==> src/rtl/trinity_mon_pkg.sv <==
// Shared types and constants for the Trinity mining monitor blocks.
package trinity_mon_pkg;

  localparam int HASH_W_DEFAULT = 32;

  typedef enum logic [1:0] {
    RUN      = 2'd0,
    DEGRADED = 2'd1,
    REBIRTH  = 2'd2,
    COOLDOWN = 2'd3
  } health_state_t;

  localparam logic [1:0] ST_RUN      = 2'd0;
  localparam logic [1:0] ST_DEGRADED = 2'd1;
  localparam logic [1:0] ST_REBIRTH  = 2'd2;
  localparam logic [1:0] ST_COOLDOWN = 2'd3;

endpackage

==> src/rtl/hashrate_window_acc.sv <==
// Free-running window counter with a saturating hash accumulator; flags the
// closing cycle and presents that window's total (including the closing input).
module hashrate_window_acc #(
  parameter int WINDOW_CYCLES = 1024,
  parameter int HASH_W        = 32
) (
  input  logic              clk,
  input  logic              rst_n,
  input  logic              hash_done_valid,
  input  logic [3:0]        hash_done_count,
  output logic [HASH_W-1:0] sample,
  output logic              close
);

  localparam int CW = $clog2(WINDOW_CYCLES);
  localparam int SW = HASH_W + 1;

  logic [CW-1:0]     cnt_q, cnt_d;
  logic [HASH_W-1:0] acc_q, acc_d;
  logic [SW-1:0]     sum;

  always_comb begin
    sum    = {1'b0, acc_q} + (hash_done_valid ? SW'(hash_done_count) : '0);
    sample = sum[HASH_W] ? '1 : sum[HASH_W-1:0];
    close  = (cnt_q == CW'(WINDOW_CYCLES - 1));
    cnt_d  = close ? '0 : cnt_q + CW'(1);
    // the closing cycle's input is folded into sample, so the next window starts empty
    acc_d  = close ? '0 : sample;
  end

  always_ff @(posedge clk or negedge rst_n) begin
    if (!rst_n) begin
      cnt_q <= '0;
      acc_q <= '0;
    end else begin
      cnt_q <= cnt_d;
      acc_q <= acc_d;
    end
  end

endmodule

==> src/rtl/hashrate_watchdog.sv <==
// Windowed hashrate monitor with a RUN/DEGRADED/REBIRTH/COOLDOWN health FSM.
// Define HASHRATE_EMA_EN to report an exponentially smoothed hashrate.
module hashrate_watchdog
  import trinity_mon_pkg::*;
#(
  parameter int WINDOW_CYCLES    = 1024,
  parameter int HASH_W           = HASH_W_DEFAULT,
  parameter int DROP_THRESH      = 100,
  parameter int RECOVER_THRESH   = 200,
  parameter int DEGRADE_WINDOWS  = 3,
  parameter int COOLDOWN_WINDOWS = 2
) (
  input  logic              clk,
  input  logic              rst_n,
  input  logic              hash_done_valid,
  input  logic [3:0]        hash_done_count,
  input  logic              rebirth_ack,
  output logic [HASH_W-1:0] current_hashrate,
  output logic              hashrate_valid,
  output logic              rebirth_req,
  output logic              rebirth_led,
  output logic [1:0]        health_state
);

  localparam int LW  = $clog2(DEGRADE_WINDOWS + 1);
  localparam int CDW = $clog2(COOLDOWN_WINDOWS + 1);

  logic [HASH_W-1:0] sample;
  logic              close;

  hashrate_window_acc #(
    .WINDOW_CYCLES(WINDOW_CYCLES),
    .HASH_W       (HASH_W)
  ) u_acc (
    .clk            (clk),
    .rst_n          (rst_n),
    .hash_done_valid(hash_done_valid),
    .hash_done_count(hash_done_count),
    .sample         (sample),
    .close          (close)
  );

  logic [1:0]        state_q, state_d;
  logic [LW-1:0]     low_q, low_d;
  logic [CDW-1:0]    cd_q, cd_d;
  logic [HASH_W-1:0] rate_q, rate_d;
  logic              vld_q, req_q, led_q;
  logic              samp_low, samp_high;

  always_comb begin
    samp_low  = 64'(sample) < 64'(DROP_THRESH);
    samp_high = 64'(sample) >= 64'(RECOVER_THRESH);
    state_d   = state_q;
    low_d     = low_q;
    cd_d      = cd_q;
    case (state_q)
      ST_RUN: if (close && samp_low) begin
        low_d   = LW'(1);
        state_d = (DEGRADE_WINDOWS == 1) ? ST_REBIRTH : ST_DEGRADED;
      end
      ST_DEGRADED: if (close) begin
        if (samp_low) begin
          low_d = low_q + LW'(1);
          if (int'(low_q) + 1 >= DEGRADE_WINDOWS) state_d = ST_REBIRTH;
        end else if (samp_high) begin
          low_d   = '0;
          state_d = ST_RUN;
        end
      end
      // ack wins over a coincident close, so that close is not a cooldown window
      ST_REBIRTH: if (rebirth_ack) begin
        cd_d    = '0;
        state_d = ST_COOLDOWN;
      end
      ST_COOLDOWN: if (close) begin
        if (int'(cd_q) + 1 >= COOLDOWN_WINDOWS) begin
          cd_d    = '0;
          low_d   = '0;
          state_d = ST_RUN;
        end else begin
          cd_d = cd_q + CDW'(1);
        end
      end
      default: state_d = ST_RUN;
    endcase
  end

`ifdef HASHRATE_EMA_EN
  logic              seen_q;
  logic [HASH_W+1:0] ema_w;

  always_comb begin
    ema_w  = {2'b0, rate_q} - {2'b0, rate_q >> 2} + {2'b0, sample >> 2};
    rate_d = rate_q;
    if (close)
      rate_d = !seen_q ? sample : ((|ema_w[HASH_W+1:HASH_W]) ? '1 : ema_w[HASH_W-1:0]);
  end

  always_ff @(posedge clk or negedge rst_n) begin
    if (!rst_n) seen_q <= 1'b0;
    else        seen_q <= seen_q | close;
  end
`else
  always_comb rate_d = close ? sample : rate_q;
`endif

  always_ff @(posedge clk or negedge rst_n) begin
    if (!rst_n) begin
      state_q <= ST_RUN;
      low_q   <= '0;
      cd_q    <= '0;
      rate_q  <= '0;
      vld_q   <= 1'b0;
      req_q   <= 1'b0;
      led_q   <= 1'b0;
    end else begin
      state_q <= state_d;
      low_q   <= low_d;
      cd_q    <= cd_d;
      rate_q  <= rate_d;
      vld_q   <= close;
      req_q   <= (state_d == ST_REBIRTH);
      led_q   <= state_d[1];  // REBIRTH and COOLDOWN share bit 1
    end
  end

  assign current_hashrate = rate_q;
  assign hashrate_valid   = vld_q;
  assign rebirth_req      = req_q;
  assign rebirth_led      = led_q;
  assign health_state     = state_q;

endmodule
==> config.mk <==
export PLATFORM = asap7
export DESIGN_NAME = hashrate_watchdog
export DESIGN_NICKNAME = d
export VERILOG_FILES = /design/src/rtl/trinity_mon_pkg.sv /design/src/rtl/hashrate_window_acc.sv /design/src/rtl/hashrate_watchdog.sv
export SDC_FILE = /design/constraint.sdc
export NUM_CORES = 1
export LEC_CHECK = 0
export ABC_CLOCK_PERIOD_IN_PS = 600
export BUFFER_PORTS_ARGS = -buffer_cell BUFx2_ASAP7_75t_R
export CAP_MARGIN = 25
export CORE_AREA = 1 1 12.1 13.3
export CORNER = TC
export CTS_CLUSTER_DIAMETER = 40
export DETAILED_ROUTE_END_ITERATION = 10
export DIE_AREA = 0 0 13.1 14.3
export PLACE_DENSITY = 0.81
export SLEW_MARGIN = 20
export SYNTH_ARGS = -nofsm -noshare
export SYNTH_HDL_FRONTEND = slang
export SYNTH_SLANG_ARGS = --single-unit
==> constraint.sdc <==
# times in ps, capacitances in fF
create_clock -name clk -period 600 [get_ports clk]
set_input_delay 90 -clock clk [delete_from_list [all_inputs] [get_ports clk]]
set_output_delay 90 -clock clk [all_outputs]
set_load 2 [all_outputs]
==> results.md, run 1 <==
* CTS Buf Count at 9
* Leakage at 66.75 nW
* Final TNS setup at 0 ps
* Skew final at 4.922 ps
* Chip height at 14.30 um
* Worst Path Max Fanout at 12
* Post-route ant nets at 0
* Initial Util at 53.49%
* Via Count at 4948
* Worst-skew pair later-pin latency at 64 ps
* CP startpoint kind: register
* Placed inst area at 79.58 sq um
* Slew Viols, Final at 0
* TritonCTS clock tree: done
* Synth area leaders: DFFASRHQNx1 (43%), OA21x2 (7.1%), AND2x2 (4.1%)
* Netlist cell types at 49
* Synth top cells by count: DFFASRHQNx1 (81), INVx1 (60), OA21x2 (50), AND2x2 (34), NAND2x1 (31)
* Syn Inst Count at 508
* WL final at 1.309 mm
* # diodes at 0
* Slowest stage delay, CP at 68 ps
* Clock-pin slew on the worst setup and hold paths at 23 ps
* Most common cell in the synthesized netlist: DFFASRHQNx1
* RePlAce Congestion at 0.6065
* Total of max-cap violations at 0
* Fraction of layout instances using a drive strength above 1 at 33.33%
* Asr flop ratio synth at 100.0%
* Yosys top cell by area: DFFASRHQNx1
* CORE AREA at 134.5 sq um
* Die area at 187.3 sq um
* Worst R2R Path Depth at 14
* H-tree lvl count at 3
* Worst vdd rail ir drop at 0.002105 V
* All-Layer GR Usage at 8.766%
* Hpwl dp at 994.9 um
* WP buf/inv at 2
* Top_reg_cell synth: DFFASRHQNx1
* Final period util at 91.63%
* RSZ-0062 raised after global routing: no
* Worst path cell trace: INVx1 -> AND2x2 -> FAx1 -> NAND2x1 -> AND4x1 -> OAI21x1 -> BUFx6f -> OR3x1 -> AOI21x1 -> AND4x1 -> AND4x1 -> AND4x1 -> OR3x2 -> AND2x4
* Req. time, crit path at 647 ps
* Post-CTS sizing at 0
* Remaining Overflow, GRT at 0
* Largest net degree at the start of global routing at 53
* PD cells at 4307 mW/mm^2
* Crit path depth at 14
* Tmin final at 549.8 ps
* Area share of the largest cell type after synthesis at 42.68%
* Mapped cell area at 71.94 sq um
* Final setup fails at 0
* # port buffers at 44
* Hold buffers post-CTS at 0
* Pre-antenna DRT Iters at 3
* R2r setup slk at 50 ps
* Crit path DAT at 597 ps
* Largest delay share family, worst path: simple AND/OR/NAND/NOR gates
* Fmax at 1.819 GHz
* Area Overhead vs Synth at 13.09%
* Synthesis Warnings at 1
* Seq/Total Area, Yosys at 42.68%
* Ports at 45
* Rows at 45
* Max Buffers Root-to-Sink at 2
* CP Class: reg2reg
* Finished Cell Area at 81.36 sq um
* Final hold viol count at 0
* Initial DRC count at 85
* Avg WL per Cell at 1.826 um
* Clk sinks at 81
* Seq cells post-synth at 81
* Slew HR at 48.17%
* Hold WC Path Type: in2async
* Syn avg cell area at 0.1416 sq um
* Die width at 13.10 um
* NumNets Final at 633
* Worst path slowest cell: DFFASRHQNx1
* Clock Root Buffer: BUFx4
* Vias in the first global route at 4594
* Worst-Margin Slew at 165.9 ps
* Post-CTS setup buffer count at 0
* First-pass GRT wire length at 2.136 mm
* Via density at 6.901
* Residual DRC count at 0
* Status: complete, no violations
* CP Capture Type: register
* Crit path top cell by count: AND4x1
final timing paths:
path / startpoint / to
worst max-delay path: u_acc.acc_q[0] / health_state[0]
worst max register to register: u_acc.acc_q[0] / health_state[0]
max in group asynchronous: rst_n / u_acc.acc_q[13]
worst min-delay path: rst_n / low_q[1]
worst min register to register: current_hashrate[1] / current_hashrate[1]
min in group clk: rebirth_ack / cd_q[0]
report_power, final:
group | switching [mW] | total, mW | internal [mW]
Sequential | 0.0124 | 0.129 | 0.116
Clock | 0.0515 | 0.106 | 0.0540
Combinational | 0.0634 | 0.116 | 0.0529
per-layer routing:
layer	track usage (%)	up-vias	wire [um]
M1	-	1867	-
M2	20.87	2747	480
M3	17.59	302	660
M4	2.418	32	143
M5	2.033	0	25
M6	0	0	0
M7	0	-	0
worst reg2reg max path, delay by kind of cell, from the launching register on:
family          cells  stage delay, ps
compound gates      2              48
fa+ha+maj           1              37
buf+inv             2              53
flops               1              68
simple gates        9             328
cell usage in the layout (no fill, tap or decap), types with 16 or more instances in the layout:
cell,synthesis,routed
INVx1,60,59
AO21x1,30,30
OR4x1,17,17
OAI21x1,16,16
OA21x2,50,50
TIEHIx1,1,81
DFFASRHQNx1,81,81
BUFx2,15,44
OR3x1,24,24
NAND2x1,31,31
AND2x2,34,34
NOR2x1,25,25
sequential cells by signal, indices dropped and copies added (netlist names):
| signal | count |
|---|---|
| hashrate_valid | 1 |
| rebirth_req | 1 |
| cd_q | 1 |
| u_acc.acc_q | 32 |
| health_state | 1 |
| u_acc.cnt_q | 10 |
| low_q | 2 |
| current_hashrate | 32 |
| rebirth_led | 1 |
stage by stage:
stage	setup slack (ps)	instances	hold slack, ps	total power, mW	utilization, %
after floorplan	40.99	588	55.10	0.2342	-
after global placement	24.35	703	56.50	0.2449	59.17
after detailed placement	13.32	703	57.74	0.2470	59.17
after CTS	53.48	717	52.80	0.3505	60.49
after global routing	31.39	717	51.74	0.3611	60.49
final	50.20	717	50.80	0.3504	60.49
cell type report:
| type | count | area (sq um) |
|---|---|---|
| fillers | 727 | 53.14 |
| multi-input cells | 337 | 35.93 |
| flip-flops and latches | 81 | 30.71 |
| repair buffers | 52 | 4.024 |
| tie cells | 81 | 3.543 |
| inverters | 62 | 2.756 |
| well taps | 90 | 2.624 |
| clock buffers | 13 | 1.706 |
| clock inverters | 1 | 0.07290 |
cell families (layout without fill, tap and decap cells):
family,Yosys count,after routing,share of synthesized area [%]
buffers and inverters,89,128,7.317
AND/OR/NAND/NOR,185,185,24.87
flip-flops,81,81,42.68
XOR/XNOR,21,21,4.682
other,1,81,0.06080
AO/OA/AOI/OAI,130,130,20.11
adder cells (fa/ha/maj),1,1,0.2837
No activity file was read; power rests on OpenSTA's default activity.
==> inputs of run 2 (changes only) <==
CORE_AREA = 1 1 11.8 13   (was 1 1 12.1 13.3)
DIE_AREA = 0 0 12.8 14   (was 0 0 13.1 14.3)
SYNTH_HIERARCHICAL = 1   (was not set)
SYNTH_MINIMUM_KEEP_SIZE = 0   (was not set)
==> run 2 against run 1 <==
Fmax shrank 3.7%. Sequential power is essentially flat. Flip-flop and latch count is the same. Total power grew 2.1%. Design area shrank 3.4%. Non-clock buffer count grew 6. Clock-buffer cell count is the same. Via count shrank 5.9%. Cell count shrank 4.2%. Synthesized area shrank 5.4%. First-iteration DRC count grew 56%. Largest cell class unchanged.
==> results.md, run 2 <==
* PD cells at 4551 mW/mm^2
* Skew final at 4.665 ps
* Largest net degree at the start of global routing at 43
* WL final at 1.248 mm
* Post-synthesis simple-gate area fraction at 25.94%
* R2r setup slk at 29 ps
* Via Count at 4655
* All-Layer GR Usage at 8.962%
* Worst R2R Path Depth at 12
* Initial Util at 53.32%
* Yosys top cell by area: DFFASRHQNx1
* Seq/Total Area, Yosys at 45.11%
* PnR worst setup slack at 29.16 ps
* Synthesis Warnings at 33
* Area share of the largest cell type after synthesis at 45.11%
* Chip height at 14 um
* First-pass GRT wire length at 2.075 mm
* Status: complete, no violations
* XOR/XNOR Fraction of Synth Area at 5.890%
* Register Area at 30.71 sq um
* Filler Cells Inserted at 673
* Req. time, crit path at 660 ps
* Tmin final at 570.8 ps
* Die width at 12.80 um
* Worst Path Max Fanout at 7
* Final TNS setup at 0 ps
* Area of the multi-input gates at 33.32 sq um
* Synth area leaders: DFFASRHQNx1 (45%), AND2x2 (7.6%), AO21x1 (4.5%)
* # diodes at 0
* Post-CTS sizing at 0
* Crit path DAT at 631 ps
* Via density at 6.776
* Syn avg cell area at 0.1461 sq um
* # port buffers at 44
* Top_reg_cell synth: DFFASRHQNx1
* Slew Viols, Final at 0
* WHS at 52.53 ps
* Initial DRC count at 133
* RSZ-0062 raised after global routing: no
* Fraction of layout instances using a drive strength above 1 at 37.40%
* Post-synthesis compound-gate area fraction at 16.81%
* Largest family of logic cells by synthesized area: simple AND/OR/NAND/NOR gates
* Netlist cell types at 41
* Leakage at 64.19 nW
* Area Overhead vs Synth at 15.44%
* Cell depth of the worst hold path at 3
* Mapped cell area at 68.07 sq um
* Fmax at 1.752 GHz
* NumNets Final at 603
* Rows at 44
* Max Buffers Root-to-Sink at 2
* Worst vdd rail ir drop at 0.002249 V
* Hpwl dp at 924.1 um
* Die area at 179.2 sq um
* CP Class: reg2reg
* Avg WL per Cell at 1.817 um
* CORE AREA at 127.7 sq um
* Post-synthesis adder-cell area fraction at 0.2999%
* Slew HR at 43.42%
* Clk sinks at 81
* Worst-skew pair later-pin latency at 65 ps
* Asr flop ratio synth at 100.0%
* Worst hold endpoint: cd_q[0]
* Syn Inst Count at 466
* Total of max-cap violations at 0
* CP startpoint kind: register
* Pre-antenna DRT Iters at 4
* H-tree lvl count at 3
* Place WS at 2.205 ps
* Final hold viol count at 0
* Post-CTS setup buffer count at 0
* Most common cell in the synthesized netlist: DFFASRHQNx1
* RePlAce Congestion at 0.5766
* Clock-pin slew on the worst setup and hold paths at 26 ps
* Residual DRC count at 0
* Hold WC Path Type: in2reg
* Vias in the first global route at 4382
* Commonest non-fill, non-tap cells in the layout: DFFASRHQNx1 (81), TIEHIx1 (81), AND2x2 (59)
* Worst-Margin Slew at 181.1 ps
* Post-route ant nets at 0
* Synth top cells by count: DFFASRHQNx1 (81), AND2x2 (59), INVx1 (48), AO21x1 (35), OR3x1 (31)
* CTS Buf Count at 9
* Hold buffers post-CTS at 0
* Final setup fails at 0
* Ports at 45
* Worst r2r dst: low_q[1]
* Final period util at 95.14%
* TritonCTS clock tree: done
* Reg2reg start: u_acc/acc_q[8]
* Hold Path Origin: rebirth_ack
* Seq cells post-synth at 81
* Remaining Overflow, GRT at 0
* CP Capture Type: register
* Clock Root Buffer: BUFx4
run 2: cell types whose count changed after synthesis, moves of 12 or more:
cell	before	now
OA21x2	50	18
AND2x2	34	59
INVx1	60	48
NOR2x1	25	9
NAND2x1	31	18
run 2: how the worst max path moves through the flow:
stage                     from       end  cells after the start
6_report        u_acc/acc_q[8]  low_q[1]                     12
5_1_grt         u_acc/acc_q[8]  low_q[1]                     12
4_1_cts         u_acc/acc_q[8]  low_q[1]                     12
3_5_place_dp   hash_done_valid  low_q[0]                     16
3_3_place_gp   hash_done_valid  low_q[0]                     16
2_1_floorplan  hash_done_valid  low_q[0]                     18
run 2: layout make-up:
type                       instances  share of cell area, %
multi-input combinational        313                  42.39
tie                               81                  4.508
inverter                          50                  2.820
sequential                        81                  39.07
timing repair buffer              58                  5.640
clock buffer                      13                  1.967
clock inverter                     3                 0.3340
tap                               88                  3.265
run 2: stage by stage:
| step | cells | power (mW) | area (sq um) | util [%] |
|---|---|---|---|---|
| floorplan | 545 | 0.2379 | 71.62 | - |
| global placement | 671 | 0.2528 | 76.78 | 60.14 |
| detailed placement | 671 | 0.2553 | 76.78 | 60.14 |
| CTS | 687 | 0.3577 | 78.59 | 61.56 |
| global route | 687 | 0.3705 | 78.59 | 61.56 |
| finish | 687 | 0.3576 | 78.59 | 61.56 |
run 2: where the power goes:
| part | switching, mW | internal [mW] |
|---|---|---|
| logic | 0.0620 | 0.0614 |
| registers | 0.0158 | 0.114 |
| clock network | 0.0554 | 0.0491 |
run 2: worst max-delay path, stage by stage, from the launching register on:
cell and delay [ps]:
DFFASRHQNx1 81, OR5x1 65, OR2x2 36, OR3x1 37, OR4x1 62, OR4x1 47
XOR2x2 30, OR2x2 24, OR4x1 40, OR2x2 30, OR5x1 55, AO221x1 34
AO21x2 24
run 2: cell families (layout without fill, tap and decap cells):
kind of cell / Yosys count / in the layout
and+or+nand+nor: 186 / 186
AOI/OAI and AO/OA: 101 / 101
DFF: 81 / 81
buffers and inverters: 70 / 124
xor gates and xnor gates: 25 / 25
other: 2 / 81
adders and majority gates: 1 / 1
run 2: metal layers:
metal,global-route usage (%),vias up,wire (um)
M7,0,-,0
M4,3.149,35,110
M2,18.58,2597,437
M1,-,1741,-
M5,2.293,0,27
M6,0,0,0
M3,19.48,282,673
==> inputs of run 3 (changes only) <==
RECOVER_POWER = 50   (was not set)
==> run 3 against run 2 <==
Fmax did not move. Via count barely moved. Design area barely moved. Flip-flop and latch count did not move. Sequential power barely moved. Clock skew barely moved. Clock power barely moved. Cell count did not move. Die area did not move. Routed wire length did not move. Global-route usage did not move. First-iteration DRC count did not move. Critical endpoint unchanged. Largest cell class unchanged.
==> results.md, run 3 (synthesis gave the netlist of run 2 again) <==
* Remaining Overflow, GRT at 0
* Hold buffers post-CTS at 0
* Clock Root Buffer: BUFx4
* Cell depth of the worst hold path at 3
* H-tree lvl count at 3
* Hold WC Path Type: in2reg
* Avg WL per Cell at 1.817 um
* Area Overhead vs Synth at 15.42%
* Worst R2R Path Depth at 12
* M4 wire len at 110 um
* Die area at 179.2 sq um
* Worst-skew pair later-pin latency at 65 ps
* All-Layer GR Usage at 8.962%
* Residual DRC count at 0
* Max Buffers Root-to-Sink at 2
* Worst hold endpoint: cd_q[0]
* Place WS at 2.205 ps
* Slew Viols, Final at 0
* Initial Util at 53.32%
* Final TNS setup at 0 ps
* Via Count at 4657
* CP Capture Type: register
* Status: complete, no violations
* Pre-antenna DRT Iters at 4
* Rows at 44
* Via density at 6.779
* # diodes at 0
* Ports at 45
* # port buffers at 44
* Total of max-cap violations at 0
* Filler Cells Inserted at 674
* Final hold viol count at 0
* R2r setup slk at 29 ps
* Final period util at 95.14%
* Commonest non-fill, non-tap cells in the layout: DFFASRHQNx1 (81), TIEHIx1 (81), AND2x2 (59)
* Die width at 12.80 um
* Slew HR at 42.42%
* CORE AREA at 127.7 sq um
* Clk sinks at 81
* TritonCTS clock tree: done
* PD cells at 4551 mW/mm^2
* Hold Path Origin: rebirth_ack
* Chip height at 14 um
* RSZ-0062 raised after global routing: no
* Skew final at 4.665 ps
* Crit path DAT at 631 ps
* Req. time, crit path at 660 ps
* NumNets Final at 603
* First-pass GRT wire length at 2.075 mm
* PnR worst setup slack at 29.16 ps
* Reg2reg start: u_acc/acc_q[8]
* Initial DRC count at 133
* Fraction of layout instances using a drive strength above 1 at 37.40%
* CP Class: reg2reg
* Leakage at 64.16 nW
* M3 wire length at 673 um
* Post-CTS sizing at 0
* Fmax at 1.752 GHz
* Hpwl dp at 924.1 um
* Largest net degree at the start of global routing at 43
* Post-route ant nets at 0
* RePlAce Congestion at 0.5766
* M2 WL at 436 um
* Vias in the first global route at 4382
* Worst Path Max Fanout at 7
* Clock-pin slew on the worst setup and hold paths at 26 ps
* CTS Buf Count at 9
* CP startpoint kind: register
* Tmin final at 570.8 ps
* Final setup fails at 0
* Worst r2r dst: low_q[1]
* Worst vdd rail ir drop at 0.002249 V
* WL final at 1.248 mm
* Post-CTS setup buffer count at 0
* Worst-Margin Slew at 184.3 ps
## run 3: worst max-delay path by stage
stage	start	end	slack, ps	depth (start not counted)
floorplan	hash_done_valid	low_q[0]	0.6	18
global placement	hash_done_valid	low_q[0]	11	16
detailed placement	hash_done_valid	low_q[0]	2	16
CTS	u_acc/acc_q[8]	low_q[1]	35	12
global route	u_acc/acc_q[8]	low_q[1]	22	12
finish	u_acc/acc_q[8]	low_q[1]	29	12
## run 3: final cells by class
| cell class | instances | area [sq um] | share of cell area, % |
|---|---|---|---|
| Clock inverter | 3 | 0.2624 | 0.3340 |
| Multi-Input combinational cell | 313 | 33.32 | 42.40 |
| Timing Repair Buffer | 58 | 4.418 | 5.623 |
| Tap cell | 88 | 2.566 | 3.266 |
| Inverter | 50 | 2.216 | 2.821 |
| Clock buffer | 13 | 1.545 | 1.967 |
| Sequential cell | 81 | 30.71 | 39.08 |
| Tie cell | 81 | 3.543 | 4.509 |
## run 3: metrics by stage
stage          power, mW  utilization (%)  cell area [sq um]  cells  hold WS, ps
6_report          0.3576            61.55              78.57    687        52.53
5_1_grt           0.3705            61.55              78.57    687        49.68
4_1_cts           0.3577            61.56              78.59    687        50.48
3_5_place_dp      0.2553            60.14              76.78    671        57.69
3_3_place_gp      0.2528            60.14              76.78    671        56.51
2_1_floorplan     0.2379                -              71.62    545        55.10
## run 3: critical path: stages, from the launching register on
cell and delay (ps):
DFFASRHQNx1 81, OR5x1 65, OR2x2 36, OR3x1 37, OR4x1 62, OR4x1 47
XOR2x2 30, OR2x2 24, OR4x1 40, OR2x2 30, OR5x1 55, AO221x1 34
AO21x2 24
## run 3: power by group
group	internal [mW]	switching (mW)	total (mW)
clock network	0.0491	0.0554	0.105
logic	0.0614	0.0620	0.123
registers	0.114	0.0158	0.130
## run 3: metal layers
layer / vias to the layer above / part of all wire (%) / GRT usage [%]
M7: - / 0 / 0
M6: 0 / 0 / 0
M5: 0 / 2.2 / 2.293
M4: 35 / 8.8 / 3.149
M3: 282 / 54 / 19.48
M2: 2599 / 35 / 18.58
M1: 1741 / - / -
